--- config.mk ---
export PLATFORM = ihp-sg13g2
export DESIGN_NAME = norm_pass_sequencer
export DESIGN_NICKNAME = d
export VERILOG_FILES = /design/src/rtl/norm_pass_sequencer_pkg.sv /design/src/rtl/norm_pass_sequencer_addr_gen.sv /design/src/rtl/norm_pass_sequencer.sv
export SDC_FILE = /design/constraint.sdc
export NUM_CORES = 1
export LEC_CHECK = 0
export BUFFER_PORTS_ARGS = -buffer_cell sg13g2_buf_2
export CAP_MARGIN = 20
export CORE_MARGIN = 25
export CORE_UTILIZATION = 51
export DETAILED_ROUTE_END_ITERATION = 7
export PLACE_DENSITY = 0.78
export SLEW_MARGIN = 10
export SYNTH_ARGS = -nofsm -noshare
export SYNTH_HDL_FRONTEND = slang
export SYNTH_SLANG_ARGS = --single-unit
--- constraint.sdc ---
create_clock -name clk -period 2 [get_ports clk]
set_input_delay 0.2 -clock clk [delete_from_list [all_inputs] [get_ports clk]]
set_output_delay 0.2 -clock clk [all_outputs]
set_load 0.01 [all_outputs]
--- src/rtl/norm_pass_sequencer_pkg.sv ---
// Shared definitions for the L2-normalize job sequencer: state codes,
// default widths and the DataMover command record.
package norm_pass_sequencer_pkg;

  localparam int DEF_ADDR_W = 32;
  localparam int DEF_BTT_W  = 23;
  localparam int DEF_CNT_W  = 16;

  typedef logic [2:0] state_t;

  localparam logic [2:0] S_IDLE     = 3'd0;
  localparam logic [2:0] S_RD1_CMD  = 3'd1;
  localparam logic [2:0] S_RD1_WAIT = 3'd2;
  localparam logic [2:0] S_WR_CMD   = 3'd3;
  localparam logic [2:0] S_RD2_CMD  = 3'd4;
  localparam logic [2:0] S_RD2_WAIT = 3'd5;
  localparam logic [2:0] S_WR_WAIT  = 3'd6;
  localparam logic [2:0] S_ERR      = 3'd7;

  // DataMover command: start address plus bytes-to-transfer
  typedef struct packed {
    logic [DEF_ADDR_W-1:0] addr;
    logic [DEF_BTT_W-1:0]  btt;
  } dm_cmd_t;

endpackage

--- src/rtl/norm_pass_sequencer_addr_gen.sv ---
// Current source/destination vector pointers. Loaded at job start,
// stepped by the shared stride after each successfully written vector.
module norm_addr_gen #(
  parameter int ADDR_W = 32
) (
  input  logic              clk,
  input  logic              rst,
  input  logic              load,
  input  logic              advance,
  input  logic [ADDR_W-1:0] src,
  input  logic [ADDR_W-1:0] dst,
  input  logic [ADDR_W-1:0] stride,
  output logic [ADDR_W-1:0] cur_src,
  output logic [ADDR_W-1:0] cur_dst
);

  logic [ADDR_W-1:0] stride_q;

  // Pointer registers; wrap past 2^ADDR_W is intentional and silent
  always_ff @(posedge clk) begin
    if (rst) begin
      cur_src  <= '0;
      cur_dst  <= '0;
      stride_q <= '0;
    end else if (load) begin
      cur_src  <= src;
      cur_dst  <= dst;
      stride_q <= stride;
    end else if (advance) begin
      cur_src  <= cur_src + stride_q;
      cur_dst  <= cur_dst + stride_q;
    end
  end

endmodule

--- src/rtl/norm_pass_sequencer.sv ---
// Job controller for the L2-normalize datapath: each vector is read twice
// (sum of squares, then scale) and written back once. The write command is
// armed between the two reads so S2MM is ready before pass-2 data appears.
module norm_pass_sequencer
  import norm_pass_sequencer_pkg::*;
#(
  parameter int ADDR_W = DEF_ADDR_W,
  parameter int BTT_W  = DEF_BTT_W,
  parameter int CNT_W  = DEF_CNT_W
) (
  input  logic              clk,
  input  logic              rst,
  input  logic              start,
  input  logic [ADDR_W-1:0] src_addr,
  input  logic [ADDR_W-1:0] dst_addr,
  input  logic [ADDR_W-1:0] stride,
  input  logic [BTT_W-1:0]  vec_bytes,
  input  logic [CNT_W-1:0]  num_vec,
  output logic              busy,
  output logic              done,
  output logic              error,
  output logic [CNT_W-1:0]  vec_cnt,
  output logic              mm2s_cmd_valid,
  input  logic              mm2s_cmd_ready,
  output logic [ADDR_W-1:0] mm2s_cmd_addr,
  output logic [BTT_W-1:0]  mm2s_cmd_btt,
  output logic              s2mm_cmd_valid,
  input  logic              s2mm_cmd_ready,
  output logic [ADDR_W-1:0] s2mm_cmd_addr,
  output logic [BTT_W-1:0]  s2mm_cmd_btt,
  input  logic              in_beat_last,
  input  logic              s2mm_sts_valid,
  input  logic              s2mm_sts_okay,
  output logic              s2mm_sts_ready
);

  state_t           state;
  logic [BTT_W-1:0] btt_q;
  logic [CNT_W-1:0] num_q;
  logic [CNT_W-1:0] cnt_nxt;
  logic             load, advance, mm2s_hs, s2mm_hs;

  assign load    = (state == S_IDLE) && start;
  assign advance = (state == S_WR_WAIT) && s2mm_sts_valid && s2mm_sts_okay;
  assign mm2s_hs = mm2s_cmd_valid && mm2s_cmd_ready;
  assign s2mm_hs = s2mm_cmd_valid && s2mm_cmd_ready;
  assign cnt_nxt = vec_cnt + 1'b1;

  assign mm2s_cmd_btt = btt_q;
  assign s2mm_cmd_btt = btt_q;

  // Address registers drive the command address outputs directly, so both
  // reads of a vector use the same source address
  norm_addr_gen #(.ADDR_W(ADDR_W)) u_addr (
    .clk     (clk),
    .rst     (rst),
    .load    (load),
    .advance (advance),
    .src     (src_addr),
    .dst     (dst_addr),
    .stride  (stride),
    .cur_src (mm2s_cmd_addr),
    .cur_dst (s2mm_cmd_addr)
  );

  // Job FSM; every output is a register updated here
  always_ff @(posedge clk) begin
    if (rst) begin
      state          <= S_IDLE;
      busy           <= 1'b0;
      done           <= 1'b0;
      error          <= 1'b0;
      vec_cnt        <= '0;
      mm2s_cmd_valid <= 1'b0;
      s2mm_cmd_valid <= 1'b0;
      s2mm_sts_ready <= 1'b0;
      btt_q          <= '0;
      num_q          <= '0;
    end else begin
      done <= 1'b0;
      case (state)
        S_IDLE: if (start) begin
          btt_q   <= vec_bytes;
          num_q   <= num_vec;
          error   <= 1'b0;
          vec_cnt <= '0;
          if (num_vec == '0) begin
            done <= 1'b1;
          end else if (vec_bytes == '0 || vec_bytes[2:0] != 3'd0) begin
            busy  <= 1'b1;
            state <= S_ERR;
          end else begin
            busy           <= 1'b1;
            mm2s_cmd_valid <= 1'b1;
            state          <= S_RD1_CMD;
          end
        end
        S_RD1_CMD: if (mm2s_hs) begin
          mm2s_cmd_valid <= 1'b0;
          state          <= S_RD1_WAIT;
        end
        S_RD1_WAIT: if (in_beat_last) begin
          s2mm_cmd_valid <= 1'b1;
          state          <= S_WR_CMD;
        end
        S_WR_CMD: if (s2mm_hs) begin
          s2mm_cmd_valid <= 1'b0;
          mm2s_cmd_valid <= 1'b1;
          state          <= S_RD2_CMD;
        end
        S_RD2_CMD: if (mm2s_hs) begin
          mm2s_cmd_valid <= 1'b0;
          state          <= S_RD2_WAIT;
        end
        S_RD2_WAIT: if (in_beat_last) begin
          s2mm_sts_ready <= 1'b1;
          state          <= S_WR_WAIT;
        end
        S_WR_WAIT: if (s2mm_sts_valid) begin
          s2mm_sts_ready <= 1'b0;
          if (!s2mm_sts_okay) begin
            state <= S_ERR;
          end else begin
            vec_cnt <= cnt_nxt;
            if (cnt_nxt == num_q) begin
              done  <= 1'b1;
              busy  <= 1'b0;
              state <= S_IDLE;
            end else begin
              mm2s_cmd_valid <= 1'b1;
              state          <= S_RD1_CMD;
            end
          end
        end
        default: begin
          error <= 1'b1;
          busy  <= 1'b0;
          state <= S_IDLE;
        end
      endcase
    end
  end

endmodule

==> flow_summary.ini, run 1 <==
[timing]
drv_fanout = 1
slew_viol_final = 0
timing.final.crit_share = 1.17
worst_pin_slew_ns = 0.287
rsz0062_at_grt = yes
fin_worst_skew_ns = 0.00757
fmax_mhz = 428
finalHoldViolCount = 0
setup_slack_ns = -0.337
period_minus_slack_ns = 2.34
setup-violations-final = 36
maxSlewHeadroom = 0.886
hold_ws_ns = 0.0232

[pwr]
p_sw_frac = 0.307
switchingPower_mw = 4.28
power.density_mw_per_mm2 = 483
seqPwrFrac = 0.427
finalPower_mw = 14.0
p_leak_nw = 934
pwr-share-clk = 0.252
pwr-share-comb = 0.320
vdd_drop_max_v = 0.0141
internal_power_mw = 9.67

[final_layout]
mostFrequentLayoutCell = buf_2
diodes = 0
area_delta_synth_final_pct = 36.9
postLayoutCoreUtil = 0.712
drive_gt1_frac = 0.218
nNetsFinal = 2426
final_cells = 2282
final_cell_mix = buf_2 (318), buf_1 (268), nand2_1 (238)

[synth]
synth_area_leaders = dfrbpq_1 (37%), nand2_1 (8.3%), xnor2_1 (7.4%)
synth_top_cell_by_area = dfrbpq_1
yosysSeqAreaShare = 0.371
yosys_warnings = 1
post_synth.cell_area_avg_um2 = 13.4
synth.cell_area_mm2 = 0.0211
synth_top_area_frac = 0.371
postSynthCellCount = 1575
ys_ff_latch = 160
synth_cell_type_count = 40

[global_routing]
grt-ovfl-total = 0
antenna_found_initial = 0
grt_pass1_vias = 13000
grt_usage = 0.117
grt_max_degree = 17
grt_pass1_wl_um = 89600

[worst_setup_path]
ff2ff_setup_slack_ns = -0.34
cp.required_ns = 2.24
critPathLaunchType = flop
endpoint_kind = flop
cp.arrival_ns = 2.58
crit_type = reg2reg
crit_fanout = 5

[run]
cap_violations = 0

[run_status]
outcome = finished, violations left
failed_checks = max-fanout violations, negative setup slack

[detailed_routing]
wire_per_inst_um = 25.9
routed_via_density = 5.77
drc_errors = 0
dr_wl_metal3_um = 24900
wl_metal2_um = 30600
drtPass1Iterations = 5
postRouteWirelength_um = 59100
ant_nets = 0
num_vias = 13200
drt-initial-drc-count = 936
metal4_length_um = 3480
top_layer = Metal5

[die]
ios = 275
die_x_um = 253
core_mm2 = 0.0406
start_util = 0.520
dieArea_mm2 = 0.0642
row_count = 53
tap_cells = 0
dieHeight_um = 253

[place]
dp_hpwl_um = 44300
gp_congestion = 0.610
dp_slack_ns = -0.219
dp.cells = 2080
io_buffers = 274

[worst_hold_path]
hp-class = in2reg

[clock_network]
numCtsBuffers = 49
cts_max_level = 5
clkTransAtPathRegs_ns = 0.03
cts_buffer_depth = 3
clk_latency_ns = 0.37
cts_root_buf = buf_8
tritoncts = done
cts.sinks = 160
-- synth_stat cells (all sizes together) --
| cell type | number |
|---|---|
| a21o | 30 |
| a221oi | 15 |
| nor2 | 217 |
| dfrbpq | 160 |
| nor2b | 8 |
| xnor2 | 108 |
| tiehi | 1 |
| a21oi | 165 |
| and2 | 23 |
| nand4 | 21 |
| nor4 | 29 |
| xor2 | 39 |
| o21ai | 81 |
| and3 | 12 |
| a22oi | 34 |
| inv | 46 |
| or3 | 8 |
| and4 | 3 |
| buf | 165 |
| or2 | 20 |
| nand2 | 242 |
| nand3b | 9 |
| or4 | 2 |
| nor3 | 94 |
| nand2b | 10 |
| mux2 | 3 |
| dlygate4sd2 | 1 |
| nand3 | 29 |
-- power by group through the flow --
stage	Sequential (mW)	Clock, mW	Combinational, mW
6_report	5.97	3.52	4.47
5_1_grt	6.04	3.69	4.92
4_1_cts	5.95	3.54	4.30
3_5_place_dp	5.97	0	4.00
3_3_place_gp	5.93	0	3.91
2_1_floorplan	5.84	0	2.60
-- layer usage --
layer / vias up / global-route usage
Metal1: 6629 / -
Metal3: 548 / 0.178
Metal4: 3 / 0.00809
Metal5: - / 0
Metal2: 5990 / 0.293
-- stage by stage --
stage	setup TNS (ns)	instance area (um^2)
6_report	-7.13	28900
4_1_cts	-1.71	28600
3_3_place_gp	-0.403	25100
3_5_place_dp	-2.06	25100
2_1_floorplan	-0.235	22300
5_1_grt	-12.62	28900
-- registers in the layout, indices dropped and copies added (netlist names) --
| signal | count |
|---|---|
| state | 3 |
| s2mm_sts_ready | 1 |
| mm2s_cmd_btt | 23 |
| error | 1 |
| mm2s_cmd_valid | 1 |
| u_addr.cur_src | 32 |
| done | 1 |
| num_q | 16 |
| busy | 1 |
| s2mm_cmd_valid | 1 |
| vec_cnt | 16 |
| u_addr.cur_dst | 32 |
| u_addr.stride_q | 32 |
-- repair_timing --
action	4_1_cts	5_1_grt
hold buffers	62	0
resized for setup	59	65
setup buffers	95	29
hold endpoints to repair	62	0
pin swaps	70	72
cloned	0	0
endpoints found under the setup margin	28	51
-- final timing paths --
| path | startpoint | endpoint | cells past startpoint |
|---|---|---|---|
| worst max-delay path | u_addr.stride_q[1] | u_addr.cur_src[29] | 19 |
| worst min-delay path | dst_addr[4] | u_addr.cur_dst[4] | 3 |
| worst min register to register | error | error | 2 |
| worst max register to register | u_addr.stride_q[1] | u_addr.cur_src[29] | 19 |
-- layout make-up --
| cell class | count | area (um^2) |
|---|---|---|
| Multi-Input combinational cell | 1202 | 11900 |
| Tie cell | 160 | 1160 |
| Sequential cell | 160 | 7870 |
| Clock buffer | 50 | 1510 |
| Timing Repair Buffer | 664 | 6170 |
| Inverter | 46 | 254 |
| Fill cell | 1911 | 11700 |
-- cell families after synthesis --
logic type	Yosys count	synth area share
AO/OA/AOI/OAI	325	0.152
XOR/XNOR	147	0.101
buffers and inverters	212	0.0865
flip-flops	160	0.371
multiplexers	3	0.00258
other	1	0.000344
AND/OR/NAND/NOR	727	0.286
-- worst max-delay path: stages, from the launching register on --
cell      delay [ns]
dfrbpq_2        0.21
buf_8           0.08
a22oi_1         0.08
buf_1           0.09
o21ai_1         0.16
a21o_1          0.18
a221oi_1        0.08
buf_2           0.10
o21ai_1         0.21
nand3_1         0.12
buf_2           0.12
nand4_1         0.05
nand3_1         0.12
buf_1           0.10
a21oi_2         0.08
buf_1           0.10
xnor2_1         0.06
nor2_1          0.08
xnor2_1         0.11
a21oi_1         0.08
(Power assumes the default switching activity.)
==> run 2, diff against run 1 <==
--- a/config.mk
+++ b/config.mk
@@ -8,9 +8,12 @@
 export BUFFER_PORTS_ARGS = -buffer_cell sg13g2_buf_2
 export CAP_MARGIN = 20
 export CORE_MARGIN = 25
-export CORE_UTILIZATION = 51
+export CORE_UTILIZATION = 52
+export CTS_BUF_LIST = sg13g2_buf_4 sg13g2_buf_8
+export CTS_CLUSTER_SIZE = 8
 export DETAILED_ROUTE_END_ITERATION = 7
-export PLACE_DENSITY = 0.78
+export MAX_ROUTING_LAYER = Metal4
+export PLACE_DENSITY = 0.8
 export SLEW_MARGIN = 10
 export SYNTH_ARGS = -nofsm -noshare
 export SYNTH_HDL_FRONTEND = slang
==> run 2 against run 1 <==
Cell count fell by 4.2%. Clock skew barely moved. First-iteration DRC count fell by 3.3%. Largest power group unchanged. The flow still finishes with violations (max-fanout violations, negative setup slack). Worst hold slack improved by 0.043 ns. Worst setup slack improved by 0.10 ns. Largest cell class unchanged. Critical path depth fell by 2.
==> flow_summary.ini, run 2 (synthesis gave the netlist of run 1 again) <==
[run_status]
outcome = finished, violations left
failed_checks = max-fanout violations, negative setup slack

[global_routing]
antenna_found_initial = 0
grt_max_degree = 17
grt-ovfl-total = 0
grt_pass1_wl_um = 81900
grt_usage = 0.152
grt_pass1_vias = 12100

[final_layout]
largestRegisters = u_addr.cur_dst: 32 flops, u_addr.cur_src: 32 flops, u_addr.stride_q: 32 flops
final_cells = 2187
postLayoutCoreUtil = 0.689
fillCellCount = 2030
multi_input_area_mm2 = 0.0119
drive_gt1_frac = 0.215
seq_area_mm2 = 0.00785
area_delta_synth_final_pct = 28.7
mostFrequentLayoutCell = buf_2
final_cell_area_mm2 = 0.0272
nNetsFinal = 2331
diodes = 0
final_cell_mix = buf_2 (314), buf_1 (243), nand2_1 (237)

[worst_setup_path]
cp.required_ns = 2.18
critPathSlowestCell = nand4_1
critPathLaunchType = flop
cpPeakStageDelay_ns = 0.24
cp.arrival_ns = 2.42
crit_fanout = 6
endpoint_kind = flop
crit_type = reg2reg
cp_cell_sequence = a22oi_1 -> buf_1 -> nor3_2 -> nor4_2 -> a21o_2 -> nand4_1 -> buf_4 -> buf_8 -> nand4_1 -> nand4_1 -> nand4_1 -> buf_2 -> nor3_2 -> or3_1 -> nand3_1 -> xor2_1 -> a21oi_2
crit_top_cell = nand4_1

[timing]
timing.final.crit_share = 1.12
fin_worst_skew_ns = 0.00720
setup_slack_ns = -0.237
maxSlewHeadroom = 0.816
fmax_mhz = 447
period_minus_slack_ns = 2.24
hold_ws_ns = 0.0660
slew_viol_final = 0
rsz0062_at_grt = yes
drv_fanout = 1
setup-violations-final = 30
worst_pin_slew_ns = 0.462
finalHoldViolCount = 0
finalSetupTns_ns = -3.77

[detailed_routing]
routed_via_density = 5.74
num_vias = 12600
drtPass1Iterations = 7
ant_nets = 0
wire_per_inst_um = 25.2
postRouteWirelength_um = 55200
top_layer = Metal4
wl_metal2_um = 28100
drc_errors = 0
metal4_length_um = 2610
drt-initial-drc-count = 905
dr_wl_metal3_um = 24400

[place]
dpl_cell_area_mm2 = 0.0251
gp_congestion = 0.763
dp_hpwl_um = 43900
io_buffers = 274
dp.cells = 2095

[clock_network]
numCtsBuffers = 49
cts_hold_buf = 0
clk_latency_ns = 0.31
clkTransAtPathRegs_ns = 0.03
cts_buffer_depth = 3
cts.sinks = 160
cts_root_buf = buf_8
cts_max_level = 5
tritoncts = done

[die]
dieArea_mm2 = 0.0632
die_x_um = 251
ios = 275
row_count = 52
tap_cells = 0
core_mm2 = 0.0394
start_util = 0.535
dieHeight_um = 251

[pwr]
p_leak_nw = 914
power.density_mw_per_mm2 = 479
vdd_drop_max_v = 0.0241

[run]
cap_violations = 0

[worst_hold_path]
hp-class = in2reg
[run 2: area by class of cell]
type	count	share of cell area
tie cells	160	0.0427
inverters	46	0.00928
clock buffers	49	0.0425
repair buffers	569	0.179
flip-flops and latches	160	0.289
multi-input cells	1202	0.437
clock inverters	1	0.000200
[run 2: critical path, delay by kind of cell (launching register included)]
kind	cells	cell delay, ns
AO/OA/AOI/OAI	3	0.35
XOR/XNOR	1	0.12
buffers and inverters	4	0.42
flip-flops	1	0.19
AND/OR/NAND/NOR	9	1.04
[run 2: repair_timing]
item                                    in CTS  in global routing
pin swaps                                   45                 81
endpoints found under the setup margin      33                 49
setup buffers                               29                 25
gates resized for setup                     27                 81
[run 2: final timing paths]
path / from / endpoint / slack, ns / depth (start not counted)
worst min-delay path: rst / u_addr.cur_src[26] / 0.07 / 2
worst max register to register: u_addr.stride_q[0] / u_addr.cur_dst[24] / -0.24 / 17
worst min register to register: s2mm_sts_ready / s2mm_sts_ready / 0.30 / 2
worst max-delay path: u_addr.stride_q[0] / u_addr.cur_dst[24] / -0.24 / 17
[run 2: through the flow]
stage	setup WS (ns)	total power, mW
after floorplan	-0.124	8.44
after global placement	-0.158	9.82
after detailed placement	-0.290	9.96
after CTS	-0.178	12.8
after global routing	-0.376	13.7
final	-0.237	13.0
[run 2: metal layers]
metal,vias to the layer above,track usage
Metal4,0,0.000551
Metal3,461,0.177
Metal2,5661,0.273
Metal1,6438,-
Metal5,-,-
[run 2: power breakdown]
group	internal (mW)	switching, mW
clock	1.79	1.03
sequential	5.38	0.544
combinational	1.79	2.47
total	8.96	4.05
==> run 3, diff against run 2 <==
--- a/config.mk
+++ b/config.mk
@@ -18,3 +18,4 @@
 export SYNTH_ARGS = -nofsm -noshare
 export SYNTH_HDL_FRONTEND = slang
 export SYNTH_SLANG_ARGS = --single-unit
+export TNS_END_PERCENT = 50
==> run 3 against run 2 <==
The flow still finishes with violations (max-fanout violations, negative setup slack). Cell count hardly changed. First-iteration DRC count is 1.5% higher. Routed wire length is 0.91% higher. Highest routed layer unchanged. Critical path depth stayed put.
==> flow_summary.ini, run 3 (synthesis gave the netlist of run 1 again) <==
[die]
ios = 275
core_mm2 = 0.0394
dieArea_mm2 = 0.0632
start_util = 0.535
die_x_um = 251
tap_cells = 0
dieHeight_um = 251
row_count = 52

[place]
dp_hpwl_um = 44300
dpl_cell_area_mm2 = 0.0252
io_buffers = 274
gp_congestion = 0.763

[final_layout]
final_cell_mix = buf_2 (307), buf_1 (241), nand2_1 (237)
mostFrequentLayoutCell = buf_2
area_delta_synth_final_pct = 28.7
largestRegisters = u_addr.cur_dst: 32 flops, u_addr.cur_src: 32 flops, u_addr.stride_q: 32 flops
nNetsFinal = 2330
diodes = 0
drive_gt1_frac = 0.211
final_cell_area_mm2 = 0.0272

[pwr]
finalPower_mw = 13.0
vdd_drop_max_v = 0.0104
power.density_mw_per_mm2 = 480
p_leak_nw = 920

[clock_network]
cts_buffer_depth = 3
clkTransAtPathRegs_ns = 0.03
clk_latency_ns = 0.31
cts_hold_buf = 0
cts_max_level = 5
tritoncts = done
cts_root_buf = buf_8
cts.sinks = 160
numCtsBuffers = 49

[timing]
period_minus_slack_ns = 2.27
worst_pin_slew_ns = 0.401
finalSetupTns_ns = -4.69
fmax_mhz = 441
fin_worst_skew_ns = 0.0110
rsz0062_at_grt = yes
setup-violations-final = 34
drv_fanout = 1
timing.final.crit_share = 1.13
maxSlewHeadroom = 0.840
slew_viol_final = 0
finalHoldViolCount = 0
setup_slack_ns = -0.266

[worst_setup_path]
worstSetupStartpoint = u_addr.cur_dst[11]
crit_fanout = 6
ff2ff_setup_slack_ns = -0.27
cp.arrival_ns = 2.44
cp.required_ns = 2.17
endpoint_kind = flop
crit_end = u_addr.cur_dst[24]
crit_type = reg2reg
r2r-end = u_addr.cur_dst[24]
critPathLaunchType = flop
r2r_cells = 17
r2r_start = u_addr.cur_dst[11]

[run_status]
outcome = finished, violations left
failed_checks = max-fanout violations, negative setup slack

[detailed_routing]
wl_metal2_um = 29000
drt-initial-drc-count = 919
top_layer = Metal4
dr_wl_metal3_um = 24100
ant_nets = 0
postRouteWirelength_um = 55700
drc_errors = 0
routed_via_density = 5.71
wire_per_inst_um = 25.5
drtPass1Iterations = 5
metal4_length_um = 2570
num_vias = 12500

[global_routing]
grt_usage = 0.156
grt_max_degree = 17
grt-ovfl-total = 0
grt_pass1_vias = 12400
grt_pass1_wl_um = 83900
antenna_found_initial = 0

[worst_hold_path]
hp-class = in2reg
min_path_cells = 3

[run]
cap_violations = 0
## run 3: per-layer routing
| metal | track usage | vias to the layer above |
|---|---|---|
| Metal1 | - | 6437 |
| Metal2 | 0.281 | 5606 |
| Metal3 | 0.177 | 446 |
| Metal4 | 0.00248 | 0 |
| Metal5 | - | - |
## run 3: timing repair
action	CTS	global route
setup buffers	34	18
gates cloned	0	0
resized for setup	51	45
pin swaps	59	63
setup endpoints to repair	31	49
## run 3: through the flow
stage | std cells | worst slack, ns | utilization | hold WS, ns
final | 2186 | -0.266 | 0.689 | 0.0699
after global routing | 2186 | -0.409 | 0.689 | 0.0470
after CTS | 2177 | -0.155 | 0.680 | 0.0489
after detailed placement | 2098 | -0.265 | 0.638 | 0.301
after global placement | 2098 | -0.166 | 0.638 | 0.287
after floorplan | 1734 | -0.124 | - | 0.286
## run 3: layout make-up
type | instances | area, um^2
fill | 2003 | 12300
multi-input combinational | 1202 | 11800
sequential | 160 | 7850
timing repair buffer | 568 | 4920
tie | 160 | 1160
clock buffer | 49 | 1160
inverter | 46 | 252
clock inverter | 1 | 5.44
## run 3: worst min-delay path by stage
stage                 start                  end  slack, ns
3_5_place_dp       num_q[5]             num_q[5]       0.30
2_1_floorplan     num_q[14]            num_q[14]       0.29
4_1_cts          stride[22]  u_addr.stride_q[22]       0.05
5_1_grt        vec_bytes[2]      mm2s_cmd_btt[2]       0.05
3_3_place_gp          error                error       0.29
6_report         stride[22]  u_addr.stride_q[22]       0.07
## run 3: report_power, final
part	internal (mW)	switching (mW)	total (mW)
Sequential	5.38	0.553	5.94
Clock	1.79	1.01	2.81
Combinational	1.82	2.47	4.28
## run 3: worst max-delay path, cell delays in order, from the launching register on
cell	delay, ns
dfrbpq_1	0.20
a22oi_1	0.09
buf_1	0.09
nor3_2	0.07
o21ai_1	0.07
and2_2	0.10
a22oi_1	0.13
buf_2	0.12
buf_1	0.08
nand4_1	0.25
nand4_1	0.11
nand4_1	0.16
buf_1	0.11
nor3_2	0.13
or3_1	0.11
nand3_1	0.09
xor2_1	0.12
a21oi_1	0.09
